<file path="src/rtl/imem_loader_pkg.sv">
// Shared types and constants for the instruction-memory boot loader.
// Latency: n/a (declarations only).
// Backpressure: n/a.
package imem_loader_pkg;

   // Loader FSM states
   typedef enum logic [2:0] {
      IDLE,
      HDR0,
      HDR1,
      DATA,
      WRITE,
      DONE
   } state_t;

   // Default capacity: 256 words of 32 bits (1 KB)
   localparam int MAX_WORDS_DEF = 256;
   // Default byte-address width of the instruction-memory write port
   localparam int ADDR_W_DEF    = 10;
   // Image header carries a 16-bit big-endian word count
   localparam int HDR_W         = 16;

endpackage

</file>
<file path="src/rtl/imem_loader_word_assembler.sv">
// Packs a big-endian byte stream into 32-bit words (first byte -> bits 31:24).
// Latency: word_vld/word_dat are combinational with the 4th accepted byte.
// Backpressure: none of its own; byte_vld must already be the handshake qualifier.
module word_assembler (
   input  logic        clk,
   input  logic        rst,
   input  logic        clr,
   input  logic        byte_vld,
   input  logic [7:0]  byte_dat,
   output logic        word_vld,
   output logic [31:0] word_dat
);

   logic [1:0]  byte_cnt;
   logic [31:0] shift_q;

   // Shift accepted bytes in and count position within the word; clr restarts alignment
   always_ff @(posedge clk or negedge rst) begin
      if (!rst) begin
         byte_cnt <= 2'd0;
         shift_q  <= 32'd0;
      end else if (clr) begin
         byte_cnt <= 2'd0;
         shift_q  <= 32'd0;
      end else if (byte_vld) begin
         byte_cnt <= byte_cnt + 2'd1;
         shift_q  <= {shift_q[23:0], byte_dat};
      end
   end

   // The completed word includes the byte being accepted right now
   assign word_vld = byte_vld && (byte_cnt == 2'd3);
   assign word_dat = {shift_q[23:0], byte_dat};

endmodule

</file>
<file path="src/rtl/imem_loader.sv">
// Streams a length-prefixed byte image into instruction memory while holding the CPU in reset.
// Latency: one WRITE cycle after every 4th accepted byte; DONE the cycle after the last write.
// Backpressure: in_ready is low outside HDR0/HDR1/DATA, so the sender stalls during WRITE/IDLE/DONE.
module imem_loader
   import imem_loader_pkg::*;
#(
   parameter int MAX_WORDS = MAX_WORDS_DEF,
   parameter int ADDR_W    = ADDR_W_DEF
) (
   input  logic              clk,
   input  logic              rst,
   input  logic              start,
   input  logic              in_valid,
   input  logic [7:0]        in_data,
   output logic              in_ready,
   output logic              im_we,
   output logic [ADDR_W-1:0] im_addr,
   output logic [31:0]       im_wdata,
   output logic              cpu_hold,
   output logic              done,
   output logic              err,
   output logic [8:0]        loaded_words
);

   state_t           state;
   logic [HDR_W-1:0] len;

   logic             accept;
   logic             start_ok;
   logic [HDR_W-1:0] hdr_len;
   logic             hdr_bad;
   logic [8:0]       words_inc;
   logic             word_vld;
   logic [31:0]      word_dat;

   assign accept    = in_valid && in_ready;
   // start only counts while idle or finished; elsewhere it is ignored
   assign start_ok  = start && ((state == IDLE) || (state == DONE));
   // Length as it will be once the low header byte is taken
   assign hdr_len   = {len[15:8], in_data};
   assign hdr_bad   = (hdr_len == '0) || (int'(hdr_len) > MAX_WORDS);
   assign words_inc = loaded_words + 9'd1;

   word_assembler u_word_assembler (
      .clk      (clk),
      .rst      (rst),
      .clr      (start_ok),
      .byte_vld (accept && (state == DATA)),
      .byte_dat (in_data),
      .word_vld (word_vld),
      .word_dat (word_dat)
   );

   // Loader FSM with all outputs registered alongside the state
   always_ff @(posedge clk or negedge rst) begin
      if (!rst) begin
         state        <= IDLE;
         in_ready     <= 1'b0;
         im_we        <= 1'b0;
         im_addr      <= '0;
         im_wdata     <= 32'd0;
         cpu_hold     <= 1'b1;
         done         <= 1'b0;
         err          <= 1'b0;
         loaded_words <= 9'd0;
         len          <= '0;
      end else begin
         case (state)
            IDLE, DONE: begin
               if (start_ok) begin
                  state        <= HDR0;
                  in_ready     <= 1'b1;
                  loaded_words <= 9'd0;
                  done         <= 1'b0;
                  err          <= 1'b0;
                  cpu_hold     <= 1'b1;
               end
            end
            HDR0: begin
               if (accept) begin
                  len[15:8] <= in_data;
                  state     <= HDR1;
               end
            end
            HDR1: begin
               if (accept) begin
                  len[7:0] <= in_data;
                  if (hdr_bad) begin
                     // Rejected image: finish without writing and keep the CPU held
                     state    <= DONE;
                     in_ready <= 1'b0;
                     done     <= 1'b1;
                     err      <= 1'b1;
                  end else begin
                     state <= DATA;
                  end
               end
            end
            DATA: begin
               if (word_vld) begin
                  state    <= WRITE;
                  in_ready <= 1'b0;
                  im_we    <= 1'b1;
                  im_addr  <= ADDR_W'({loaded_words, 2'b00});
                  im_wdata <= word_dat;
               end
            end
            WRITE: begin
               im_we        <= 1'b0;
               loaded_words <= words_inc;
               if ({7'd0, words_inc} == len) begin
                  // Image complete: release the CPU as DONE is entered
                  state    <= DONE;
                  done     <= 1'b1;
                  cpu_hold <= 1'b0;
               end else begin
                  state    <= DATA;
                  in_ready <= 1'b1;
               end
            end
            default: begin
               state    <= IDLE;
               in_ready <= 1'b0;
               im_we    <= 1'b0;
            end
         endcase
      end
   end

endmodule

</file>
<file path="config.mk">
export PLATFORM = ihp-sg13g2
export DESIGN_NAME = imem_loader
export DESIGN_NICKNAME = d
export VERILOG_FILES = /design/src/rtl/imem_loader_pkg.sv /design/src/rtl/imem_loader_word_assembler.sv /design/src/rtl/imem_loader.sv
export SDC_FILE = /design/constraint.sdc
export NUM_CORES = 1
export LEC_CHECK = 0
export ABC_AREA = 1
export BUFFER_PORTS_ARGS = -buffer_cell sg13g2_buf_1
export CORE_UTILIZATION = 55
export CTS_CLUSTER_SIZE = 4
export DETAILED_ROUTE_END_ITERATION = 6
export PLACE_DENSITY = 0.86
export SETUP_SLACK_MARGIN = 0.5
export SLEW_MARGIN = 20
export SYNTH_ARGS = -nofsm -noshare
export SYNTH_HDL_FRONTEND = slang
export SYNTH_SLANG_ARGS = --single-unit
</file>
<file path="constraint.sdc">
create_clock -name clk -period 1.7 [get_ports clk]
set_input_delay 0.425 -clock clk [delete_from_list [all_inputs] [get_ports clk]]
set_output_delay 0.425 -clock clk [all_outputs]
set_load 0.1 [all_outputs]
</file>
==> impl_metrics.env, run 1 <==
export IMPL_p_per_area_mw_per_mm2=608
export IMPL_synth_seq_area_share_pct=62.0
export IMPL_relSlewSlack_pct=90.0
export IMPL_root_buffer="buf_4"
export IMPL_synth_flop_cell="dfrbpq_1"
export IMPL_htree_levels=4
export IMPL_start_util_pct=56.3
export IMPL_grt_usage_pct=9.18
export IMPL_violations="fanout limit"
export IMPL_rsz0062_at_grt="true"
export IMPL_final_cells=647
export IMPL_r2r_start="loaded_words[0]"
export IMPL_metal2_length_um=10600
export IMPL_arrival_ns=1.81
export IMPL_sw_frac_of_total_pct=27.0
export IMPL_worst_slack_ns=0.120
export IMPL_totalPowerFinal_w=0.00682
export IMPL_fin_nets=646
export IMPL_p_int_w=0.00498
export IMPL_cpMostUsedCell="nand2_1"
export IMPL_crit_start="loaded_words[0]"
export IMPL_place_gp_congestion=0.522
export IMPL_critical_path_max_stage_delay_ns=0.21
export IMPL_clk_pin_slew_ns=0.04
export IMPL_fp_coreArea_sq_mm=0.0139
export IMPL_die_w_um=154
export IMPL_crit_required_ns=1.93
export IMPL_synth_cell_types=26
export IMPL_num_vias=4330
export IMPL_antenna_left=0
export IMPL_route_detailed_drc=0
export IMPL_drv_fanout=1
export IMPL_drt_first_pass_iters=4
export IMPL_ctsHoldBuffers=0
export IMPL_place_ws_ns=0.0730
export IMPL_worstSetupEndpointType="flip-flop"
export IMPL_antenna_cells=0
export IMPL_dieArea_sq_mm=0.0238
export IMPL_cellLeakagePower_nw=309
export IMPL_p_switching_w=0.00184
export IMPL_hpwl_um=11100
export IMPL_path_cells="nand3_1, buf_1, nand2_1, nand2_1, xnor2_1, nand2_1, nor2_1, nand3_1, nor2b_2, nand3_1, nand2_1, nand2_1, nand2_1"
export IMPL_dr_wl_metal3_um=7630
export IMPL_drive_above_1_share_pct=34.8
export IMPL_outcome="finished, violations left"
export IMPL_worstMarginPinSlew_ns=0.252
export IMPL_power_frac_seq_pct=55.1
export IMPL_antenna_found_initial=0
export IMPL_combinationalPowerShare_pct=25.0
export IMPL_grt_overflow_total=0
export IMPL_ir_drop_mv=8.95
export IMPL_clock_fmax_ghz=0.633
export IMPL_nWellTaps=0
export IMPL_power_frac_clock_pct=19.9
export IMPL_drt_wl_total_um=20200
export IMPL_via_per_inst=6.69
export IMPL_startpoint_type="flip-flop"
export IMPL_pin_count=68
export IMPL_min_period_ns=1.58
export IMPL_numCtsBuffers=17
export IMPL_slew_viol_final=0
export IMPL_cts_sinks=99
export IMPL_hold_violations=0
export IMPL_clkLatencyLatePin_ns=0.34
export IMPL_synth_top_cell_area_share_pct=62.0
export IMPL_grt_max_degree=17
export IMPL_wire_per_inst_um=31.2
export IMPL_yosys_warnings=1
export IMPL_netlist_area_sq_mm=0.00783
export IMPL_route_metal4_wl_um=1910
export IMPL_slowest_stage="dfrbpq_2"
export IMPL_fin_crit_sh_pct=92.9
export IMPL_area_delta_synth_final_pct=43.3
export IMPL_setup_viol=0
export IMPL_drtIter0Drc=512
export IMPL_worstPathBufferInverterCount=1
export IMPL_dp_cells=564
export IMPL_hp_start="in_data[2]"
export IMPL_final_core_utilization_pct=80.8
export IMPL_grt_pass1_vias=3805
export IMPL_port_buffer_count=65
export IMPL_drv_cap=0
export IMPL_clockBufferDepth=2
export IMPL_avgSynthCellArea_sq_um=16.8
export IMPL_synthCells=467
export IMPL_ys_ff_latch=99
export IMPL_synth_largest_area_cell="dfrbpq_1"
export IMPL_critical_path_top_delay_family="simple AND/OR/NAND/NOR gates"
export IMPL_hold_path_class="in2reg"
export IMPL_synth_area_top_cells="dfrbpq_1 (62%), nand2_1 (8.2%), o21ai_1 (6.1%)"
export IMPL_skew_ns=0.00706
export IMPL_final_setup_tns_ns=0
export IMPL_die_height_um=154
export IMPL_cts_tree="done"
export IMPL_row_count=31
export IMPL_grt_pass1_wl_um=25100
export IMPL_crit_type="reg2reg"
export IMPL_path_max_fanout=5
==> placed cells by master (no fill, tap or decap), types with 19 or more instances in the layout <==
cell,instances
buf_4,32
inv_1,60
o21ai_1,53
buf_8,48
a21oi_2,28
buf_16,19
nand2_2,19
buf_1,75
nor2_2,42
nand2_1,78
dfrbpq_1,88
==> registers in the layout, indices dropped and copies added, names as in the netlist <==
register / cells
im_we: 1
in_ready: 1
state: 3
im_addr: 8
loaded_words: 9
done: 1
len: 16
u_word_assembler.byte_cnt: 2
u_word_assembler.shift_q: 24
im_wdata: 32
err: 1
cpu_hold: 1
==> synthesized netlist by cell type (5+ instances only) <==
library cell,count
nand2_1,88
nand3_1,12
buf_2,11
dfrbpq_1,99
nand2_2,9
nor2_1,57
o21ai_1,53
xnor2_1,5
inv_1,53
buf_1,6
a21oi_1,43
==> path summary, 6_finish.rpt <==
path,slack [ns],end,depth (start not counted)
min reg2reg,0.30,u_word_assembler.shift_q[12],2
max reg2reg,0.12,in_ready,13
min in group asynchronous,0.43,in_ready,1
max in group asynchronous,0.69,im_wdata[12],3
max,0.12,in_ready,13
min,0.28,u_word_assembler.shift_q[2],3
==> metrics by stage <==
step	hold slack, ns	area, sq um
CTS	0.258	9790
detailed placement	0.276	8530
global placement	0.273	8530
finish	0.279	11200
global route	0.245	11200
floorplan	0.268	7890
==> routing by layer <==
metal | share of wire, % | vias to the layer above | track usage (%)
Metal1 | - | 1926 | -
Metal2 | 53 | 2093 | 24.9
Metal3 | 38 | 309 | 13.1
Metal4 | 9.4 | 2 | 0.289
Metal5 | 0.089 | - | 0
==> worst reg2reg max path: stages (launching register included) <==
cell and delay, ns:
dfrbpq_2 0.21, nand3_1 0.11, buf_1 0.12, nand2_1 0.05, nand2_1 0.11, xnor2_1 0.12
nand2_1 0.08, nor2_1 0.08, nand3_1 0.12, nor2b_2 0.12, nand3_1 0.18, nand2_1 0.07
nand2_1 0.05, nand2_1 0.04
==> cell type report <==
| cell class | count | area (sq um) |
|---|---|---|
| multi-input combinational | 293 | 2840 |
| sequential | 99 | 4870 |
| tie | 2 | 14.5 |
| inverter | 57 | 336 |
| fill | 404 | 2670 |
| clock buffer | 19 | 406 |
| timing repair buffer | 164 | 2680 |
| clock inverter | 13 | 70.8 |
==> kinds of logic after synthesis <==
group / share of synthesized area (%)
compound gates: 11.9
xor+xnor: 1.48
buf+inv: 5.89
flops: 62.0
other cells: 0.0927
simple gates: 18.7
==> power groups by stage <==
stage | registers [W] | logic (W) | clock network [W]
after floorplan | 0.00389 | 0.000684 | 0
after global placement | 0.00376 | 0.00106 | 0
after detailed placement | 0.00377 | 0.00111 | 0
after CTS | 0.00374 | 0.00134 | 0.00134
after global routing | 0.00378 | 0.00182 | 0.00145
final | 0.00376 | 0.00170 | 0.00136
==> repair_timing <==
item,CTS,global route
resized for setup,124,182
pin swaps,12,17
endpoints found under the setup margin,125,126
setup buffers,31,20
(Power assumes the default switching activity.)
==> run 2: changes to the inputs <==
--- a/config.mk
+++ b/config.mk
@@ -8,11 +8,11 @@
 export ABC_AREA = 1
 export BUFFER_PORTS_ARGS = -buffer_cell sg13g2_buf_1
 export CORE_UTILIZATION = 55
+export CTS_BUF_LIST = sg13g2_buf_16
 export CTS_CLUSTER_SIZE = 4
 export DETAILED_ROUTE_END_ITERATION = 6
 export PLACE_DENSITY = 0.86
 export SETUP_SLACK_MARGIN = 0.5
-export SLEW_MARGIN = 20
 export SYNTH_ARGS = -nofsm -noshare
 export SYNTH_HDL_FRONTEND = slang
 export SYNTH_SLANG_ARGS = --single-unit
==> run 2 against run 1 <==
Compared with the run above: the flow finishes with violations (fanout limit, setup timing); routed wire length rose by 32%; core utilization rose by 6.7 points; cell count rose by 4.9%; non-clock buffer count rose by 32; critical path depth did not move; first-iteration DRC count rose by 35%; clock skew rose by 0.018 ns; maximum frequency fell by 8.0%; sequential share of layout area fell by 3.4 points; final area rose by 8.3%; combinational power rose by 26%; critical path type unchanged; largest power group unchanged.
==> impl_metrics.env, run 2 (synthesized netlist as in run 1, its figures left out) <==
export IMPL_mostFrequentLayoutCells="dfrbpq_1 (91), buf_1 (75), buf_2 (70)"
export IMPL_grt_usage_pct=12.1
export IMPL_route_detailed_drc=0
export IMPL_drv_fanout=1
export IMPL_cts_sinks=99
export IMPL_area_delta_synth_final_pct=55.2
export IMPL_fin_hold_ws_ns=0.295
export IMPL_grt_pass1_wl_um=32000
export IMPL_worst_slack_ns=-0.0172
export IMPL_violations="fanout limit, setup timing"
export IMPL_num_vias=4935
export IMPL_largest_reg_flops=32
export IMPL_htree_levels=4
export IMPL_clk_pin_slew_ns=0.03
export IMPL_start_util_pct=56.3
export IMPL_numCtsBuffers=17
export IMPL_crit_required_ns=1.78
export IMPL_dpl_cell_area_sq_mm=0.00853
export IMPL_drv_cap=0
export IMPL_port_buffer_count=65
export IMPL_dr_wl_metal3_um=9480
export IMPL_drt_first_pass_iters=4
export IMPL_power_frac_clock_pct=27.7
export IMPL_power_frac_seq_pct=46.3
export IMPL_root_buffer="buf_16"
export IMPL_drive_above_1_share_pct=43.4
export IMPL_hold_path_class="reg2reg"
export IMPL_worstPathBufferInverterCount=1
export IMPL_die_height_um=154
export IMPL_clkLatencyLatePin_ns=0.23
export IMPL_dp_cells=564
export IMPL_metal2_length_um=12700
export IMPL_worstMarginPinSlew_ns=0.433
export IMPL_p_int_w=0.00591
export IMPL_clockBufferDepth=2
export IMPL_drt_wl_total_um=26700
export IMPL_antenna_found_initial=0
export IMPL_route_metal4_wl_um=4500
export IMPL_grt_pass1_vias=4246
export IMPL_cellLeakagePower_nw=276
export IMPL_relSlewSlack_pct=82.7
export IMPL_clock_fmax_ghz=0.582
export IMPL_setup_viol=2
export IMPL_slowest_stage="dfrbpq_2"
export IMPL_dieArea_sq_mm=0.0238
export IMPL_hold_violations=0
export IMPL_largest_register="im_wdata"
export IMPL_ir_drop_mv=18.5
export IMPL_fin_crit_sh_pct=101
export IMPL_crit_type="reg2reg"
export IMPL_worstSetupEndpointType="flip-flop"
export IMPL_sw_frac_of_total_pct=28.1
export IMPL_rsz0062_at_grt="true"
export IMPL_grt_max_degree=17
export IMPL_slew_viol_final=0
export IMPL_critical_path_max_stage_delay_ns=0.21
export IMPL_die_w_um=154
export IMPL_p_per_area_mw_per_mm2=677
export IMPL_outcome="finished, violations left"
export IMPL_path_cells="nand2_2, nor3_2, nand3_1, buf_4, nand2_2, nand3_1, nand2_1, nand3_1, nor2b_2, nand2_2, nand2_2, nand3_1, nand2_2"
export IMPL_final_setup_tns_ns=-0.0334
export IMPL_hpwl_um=11100
export IMPL_final_common_cell="dfrbpq_1"
export IMPL_cpMostUsedCell="nand2_2"
export IMPL_fin_area_sq_mm=0.0121
export IMPL_row_count=31
export IMPL_final_cells=679
export IMPL_arrival_ns=1.80
export IMPL_nWellTaps=0
export IMPL_skew_ns=0.0246
export IMPL_startpoint_type="flip-flop"
export IMPL_reg_largest_list="im_wdata x32, u_word_assembler.shift_q x24, len x16"
export IMPL_pin_count=68
export IMPL_critical_path_top_delay_family="simple AND/OR/NAND/NOR gates"
export IMPL_p_switching_w=0.00231
export IMPL_place_gp_congestion=0.522
export IMPL_grt_overflow_total=0
export IMPL_drtIter0Drc=693
export IMPL_antenna_left=0
export IMPL_path_max_fanout=4
export IMPL_antenna_cells=0
export IMPL_combinationalPowerShare_pct=26.0
export IMPL_fp_coreArea_sq_mm=0.0139
export IMPL_final_fill_count=317
export IMPL_min_period_ns=1.72
export IMPL_wire_per_inst_um=39.4
export IMPL_fin_nets=678
export IMPL_via_per_inst=7.27
export IMPL_cts_tree="done"
[run 2: path summary, 6_finish.rpt]
check	startpoint	end	slack (ns)	cells after the start
setup / recovery	loaded_words[0]	done	-0.02	13
hold / removal	im_addr[6]	im_addr[6]	0.30	2
setup reg to reg	loaded_words[0]	done	-0.02	13
hold reg to reg	im_addr[6]	im_addr[6]	0.30	2
max in group asynchronous	rst	loaded_words[5]	0.49	3
min in group asynchronous	rst	in_ready	0.60	1
[run 2: power by group through the flow]
stage / combinational [W] / clock [W] / sequential, W
2_1_floorplan: 0.000684 / 0 / 0.00389
3_3_place_gp: 0.00106 / 0 / 0.00376
3_5_place_dp: 0.00111 / 0 / 0.00377
4_1_cts: 0.00140 / 0.00219 / 0.00374
5_1_grt: 0.00224 / 0.00236 / 0.00382
6_report: 0.00214 / 0.00228 / 0.00381
[run 2: tightest hold or removal path, stage by stage (launching register included)]
cell	delay (ns)
dfrbpq_1	0.18
nor2_2	0.05
a21oi_1	0.03
[run 2: per-stage QoR]
stage	setup WS [ns]	util [%]	total power (W)
CTS	0.279	77.8	0.00733
detailed placement	0.0730	61.4	0.00488
global placement	0.171	61.4	0.00482
floorplan	0.185	-	0.00457
global route	-0.0520	87.4	0.00842
finish	-0.0172	87.4	0.00822
[run 2: what timing repair did]
action	4_1_cts	5_1_grt
setup buffers	50	33
gates resized for setup	156	164
hold buffers	0	0
endpoints found under the setup margin	101	118
pin swaps	20	22
[run 2: metal layers]
metal / vias to the layer above / global-route usage (%) / share of wire, %
Metal1: 1989 / - / -
Metal2: 2402 / 33.6 / 48
Metal3: 540 / 15.6 / 35
Metal4: 4 / 1.71 / 17
Metal5: - / 0 / 0.045
[run 2: final cells by class]
| type | count | area [sq um] | area share [%] |
|---|---|---|---|
| tie cells | 2 | 14.5 | 0.119 |
| clock buffers | 17 | 771 | 6.35 |
| repair buffers | 196 | 3070 | 25.3 |
| inverters | 57 | 345 | 2.84 |
| multi-input cells | 293 | 3000 | 24.7 |
| flip-flops and latches | 99 | 4860 | 40.0 |
| clock inverters | 15 | 81.6 | 0.672 |
==> run 3: changes to the inputs <==
--- a/config.mk
+++ b/config.mk
@@ -12,6 +12,7 @@
 export CTS_CLUSTER_SIZE = 4
 export DETAILED_ROUTE_END_ITERATION = 6
 export PLACE_DENSITY = 0.86
+export REMOVE_ABC_BUFFERS = 1
 export SETUP_SLACK_MARGIN = 0.5
 export SYNTH_ARGS = -nofsm -noshare
 export SYNTH_HDL_FRONTEND = slang
==> run 3 against run 2 <==
Compared with the run above: the flow finishes with violations (fanout limit); clock skew shrank 0.021 ns; combinational power shrank 25%; routed wire length shrank 31%; count of clock-buffer cells in the layout is the same; highest routed layer unchanged; sequential share of layout area grew 7.0 points; flip-flop and latch count is the same.
==> impl_metrics.env, run 3 (synthesized netlist as in run 1, its figures left out) <==
export IMPL_outcome="finished, violations left"
export IMPL_violations="fanout limit"
export IMPL_drt_first_pass_iters=5
export IMPL_clk_pin_slew_ns=0.03
export IMPL_worst_slack_ns=0.125
export IMPL_hold_violations=0
export IMPL_largest_reg_flops=32
export IMPL_relSlewSlack_pct=82.7
export IMPL_reg_largest_list="im_wdata x32, u_word_assembler.shift_q x24, len x16"
export IMPL_numCtsBuffers=17
export IMPL_final_common_cell="dfrbpq_1"
export IMPL_setup_viol=0
export IMPL_grt_max_degree=17
export IMPL_rsz0062_at_grt="true"
export IMPL_num_vias=4161
export IMPL_final_fill_count=528
export IMPL_fin_nets=641
export IMPL_place_ws_ns=0.0889
export IMPL_antenna_cells=0
export IMPL_fin_crit_sh_pct=92.7
export IMPL_largest_register="im_wdata"
export IMPL_drv_cap=0
export IMPL_row_count=31
export IMPL_dieArea_sq_mm=0.0238
export IMPL_die_height_um=154
export IMPL_drv_fanout=1
export IMPL_wire_per_inst_um=28.9
export IMPL_arrival_ns=1.66
export IMPL_worstMarginPinSlew_ns=0.434
export IMPL_p_per_area_mw_per_mm2=732
export IMPL_clkLatencyLatePin_ns=0.21
export IMPL_root_buffer="buf_16"
export IMPL_area_delta_synth_final_pct=32.0
export IMPL_grt_pass1_wl_um=25700
export IMPL_grt_pass1_vias=3795
export IMPL_min_period_ns=1.58
export IMPL_fp_coreArea_sq_mm=0.0139
export IMPL_fin_hold_ws_ns=0.292
export IMPL_cts_tree="done"
export IMPL_final_core_utilization_pct=74.4
export IMPL_mostFrequentLayoutCells="dfrbpq_1 (94), buf_1 (83), nand2_1 (81)"
export IMPL_hpwl_um=11200
export IMPL_pin_count=68
export IMPL_grt_usage_pct=9.53
export IMPL_dp_cells=570
export IMPL_ctsHoldBuffers=0
export IMPL_ir_drop_mv=8.29
export IMPL_path_max_fanout=4
export IMPL_place_gp_congestion=0.471
export IMPL_clock_fmax_ghz=0.635
export IMPL_antenna_left=0
export IMPL_final_cells=640
export IMPL_route_detailed_drc=0
export IMPL_startpoint_type="flip-flop"
export IMPL_hold_path_class="reg2reg"
export IMPL_nWellTaps=0
export IMPL_die_w_um=154
export IMPL_cts_sinks=99
export IMPL_drt_wl_total_um=18500
export IMPL_start_util_pct=56.3
export IMPL_port_buffer_count=65
export IMPL_crit_required_ns=1.79
export IMPL_worstSetupEndpointType="flip-flop"
export IMPL_via_per_inst=6.50
export IMPL_drtIter0Drc=447
export IMPL_skew_ns=0.00361
export IMPL_grt_overflow_total=0
export IMPL_antenna_found_initial=0
export IMPL_cellLeakagePower_nw=321
export IMPL_drive_above_1_share_pct=23.1
export IMPL_crit_type="reg2reg"
export IMPL_slew_viol_final=0
export IMPL_htree_levels=4
export IMPL_clockBufferDepth=2
## run 3: cell count changes in the layout (fill, tap and decap cells not counted), sizes merged
cell,change
buf,-37
inv,-2
## run 3: path summary, 6_finish.rpt
| check | cells after the start | from | slack (ns) | to |
|---|---|---|---|---|
| worst max-delay path | 11 | loaded_words[0] | 0.12 | in_ready |
| worst min-delay path | 2 | err | 0.29 | err |
| worst max register to register | 11 | loaded_words[0] | 0.12 | in_ready |
| worst min register to register | 2 | err | 0.29 | err |
| max in group asynchronous | 3 | rst | 0.61 | len[8] |
| min in group asynchronous | 2 | rst | 0.65 | im_wdata[18] |
## run 3: critical path, stage by stage, from the launching register on
cell	delay, ns
dfrbpq_2	0.21
nand3_1	0.15
nor3_2	0.10
nand4_1	0.12
buf_2	0.13
xor2_1	0.13
xor2_1	0.20
nand3_1	0.15
buf_1	0.09
nand2_1	0.04
nand2_1	0.07
nand2_1	0.06
## run 3: through the flow
step | power, W | TNS [ns] | instance area [sq um]
finish | 0.00756 | 0 | 10300
floorplan | 0.00454 | -26.59 | 7690
global placement | 0.00485 | 0 | 8600
CTS | 0.00729 | 0 | 9840
detailed placement | 0.00490 | 0 | 8600
global route | 0.00780 | -0.00243 | 10300
## run 3: metal layers
metal   up-vias  GRT usage, %  part of all wire (%)  routed length, um
Metal2     2002          27.6                    55              10100
Metal1     1911             -                     -                  -
Metal3      243          12.4                    37               6800
Metal4        5             0                   8.5               1580
Metal5        -             0                  0.15                 27
## run 3: timing repair
item                                    CTS  global route
pin swaps                                15            17
resized for setup                        64            72
endpoints found under the setup margin   87           111
setup buffers                            20            20
## run 3: final cells by class
| class | count | area, sq um | area share [%] |
|---|---|---|---|
| clock inverter | 13 | 70.8 | 0.685 |
| sequential | 99 | 4860 | 47.0 |
| inverter | 57 | 339 | 3.28 |
| clock buffer | 17 | 771 | 7.47 |
| multi-input combinational | 293 | 2600 | 25.1 |
| tie | 2 | 14.5 | 0.141 |
| timing repair buffer | 159 | 1680 | 16.2 |
## run 3: report_power, final
group	internal [W]	total (W)	switching, W
registers	0.00361	0.00377	0.000160
logic	0.000574	0.00160	0.00103
clock network	0.00147	0.00219	0.000726
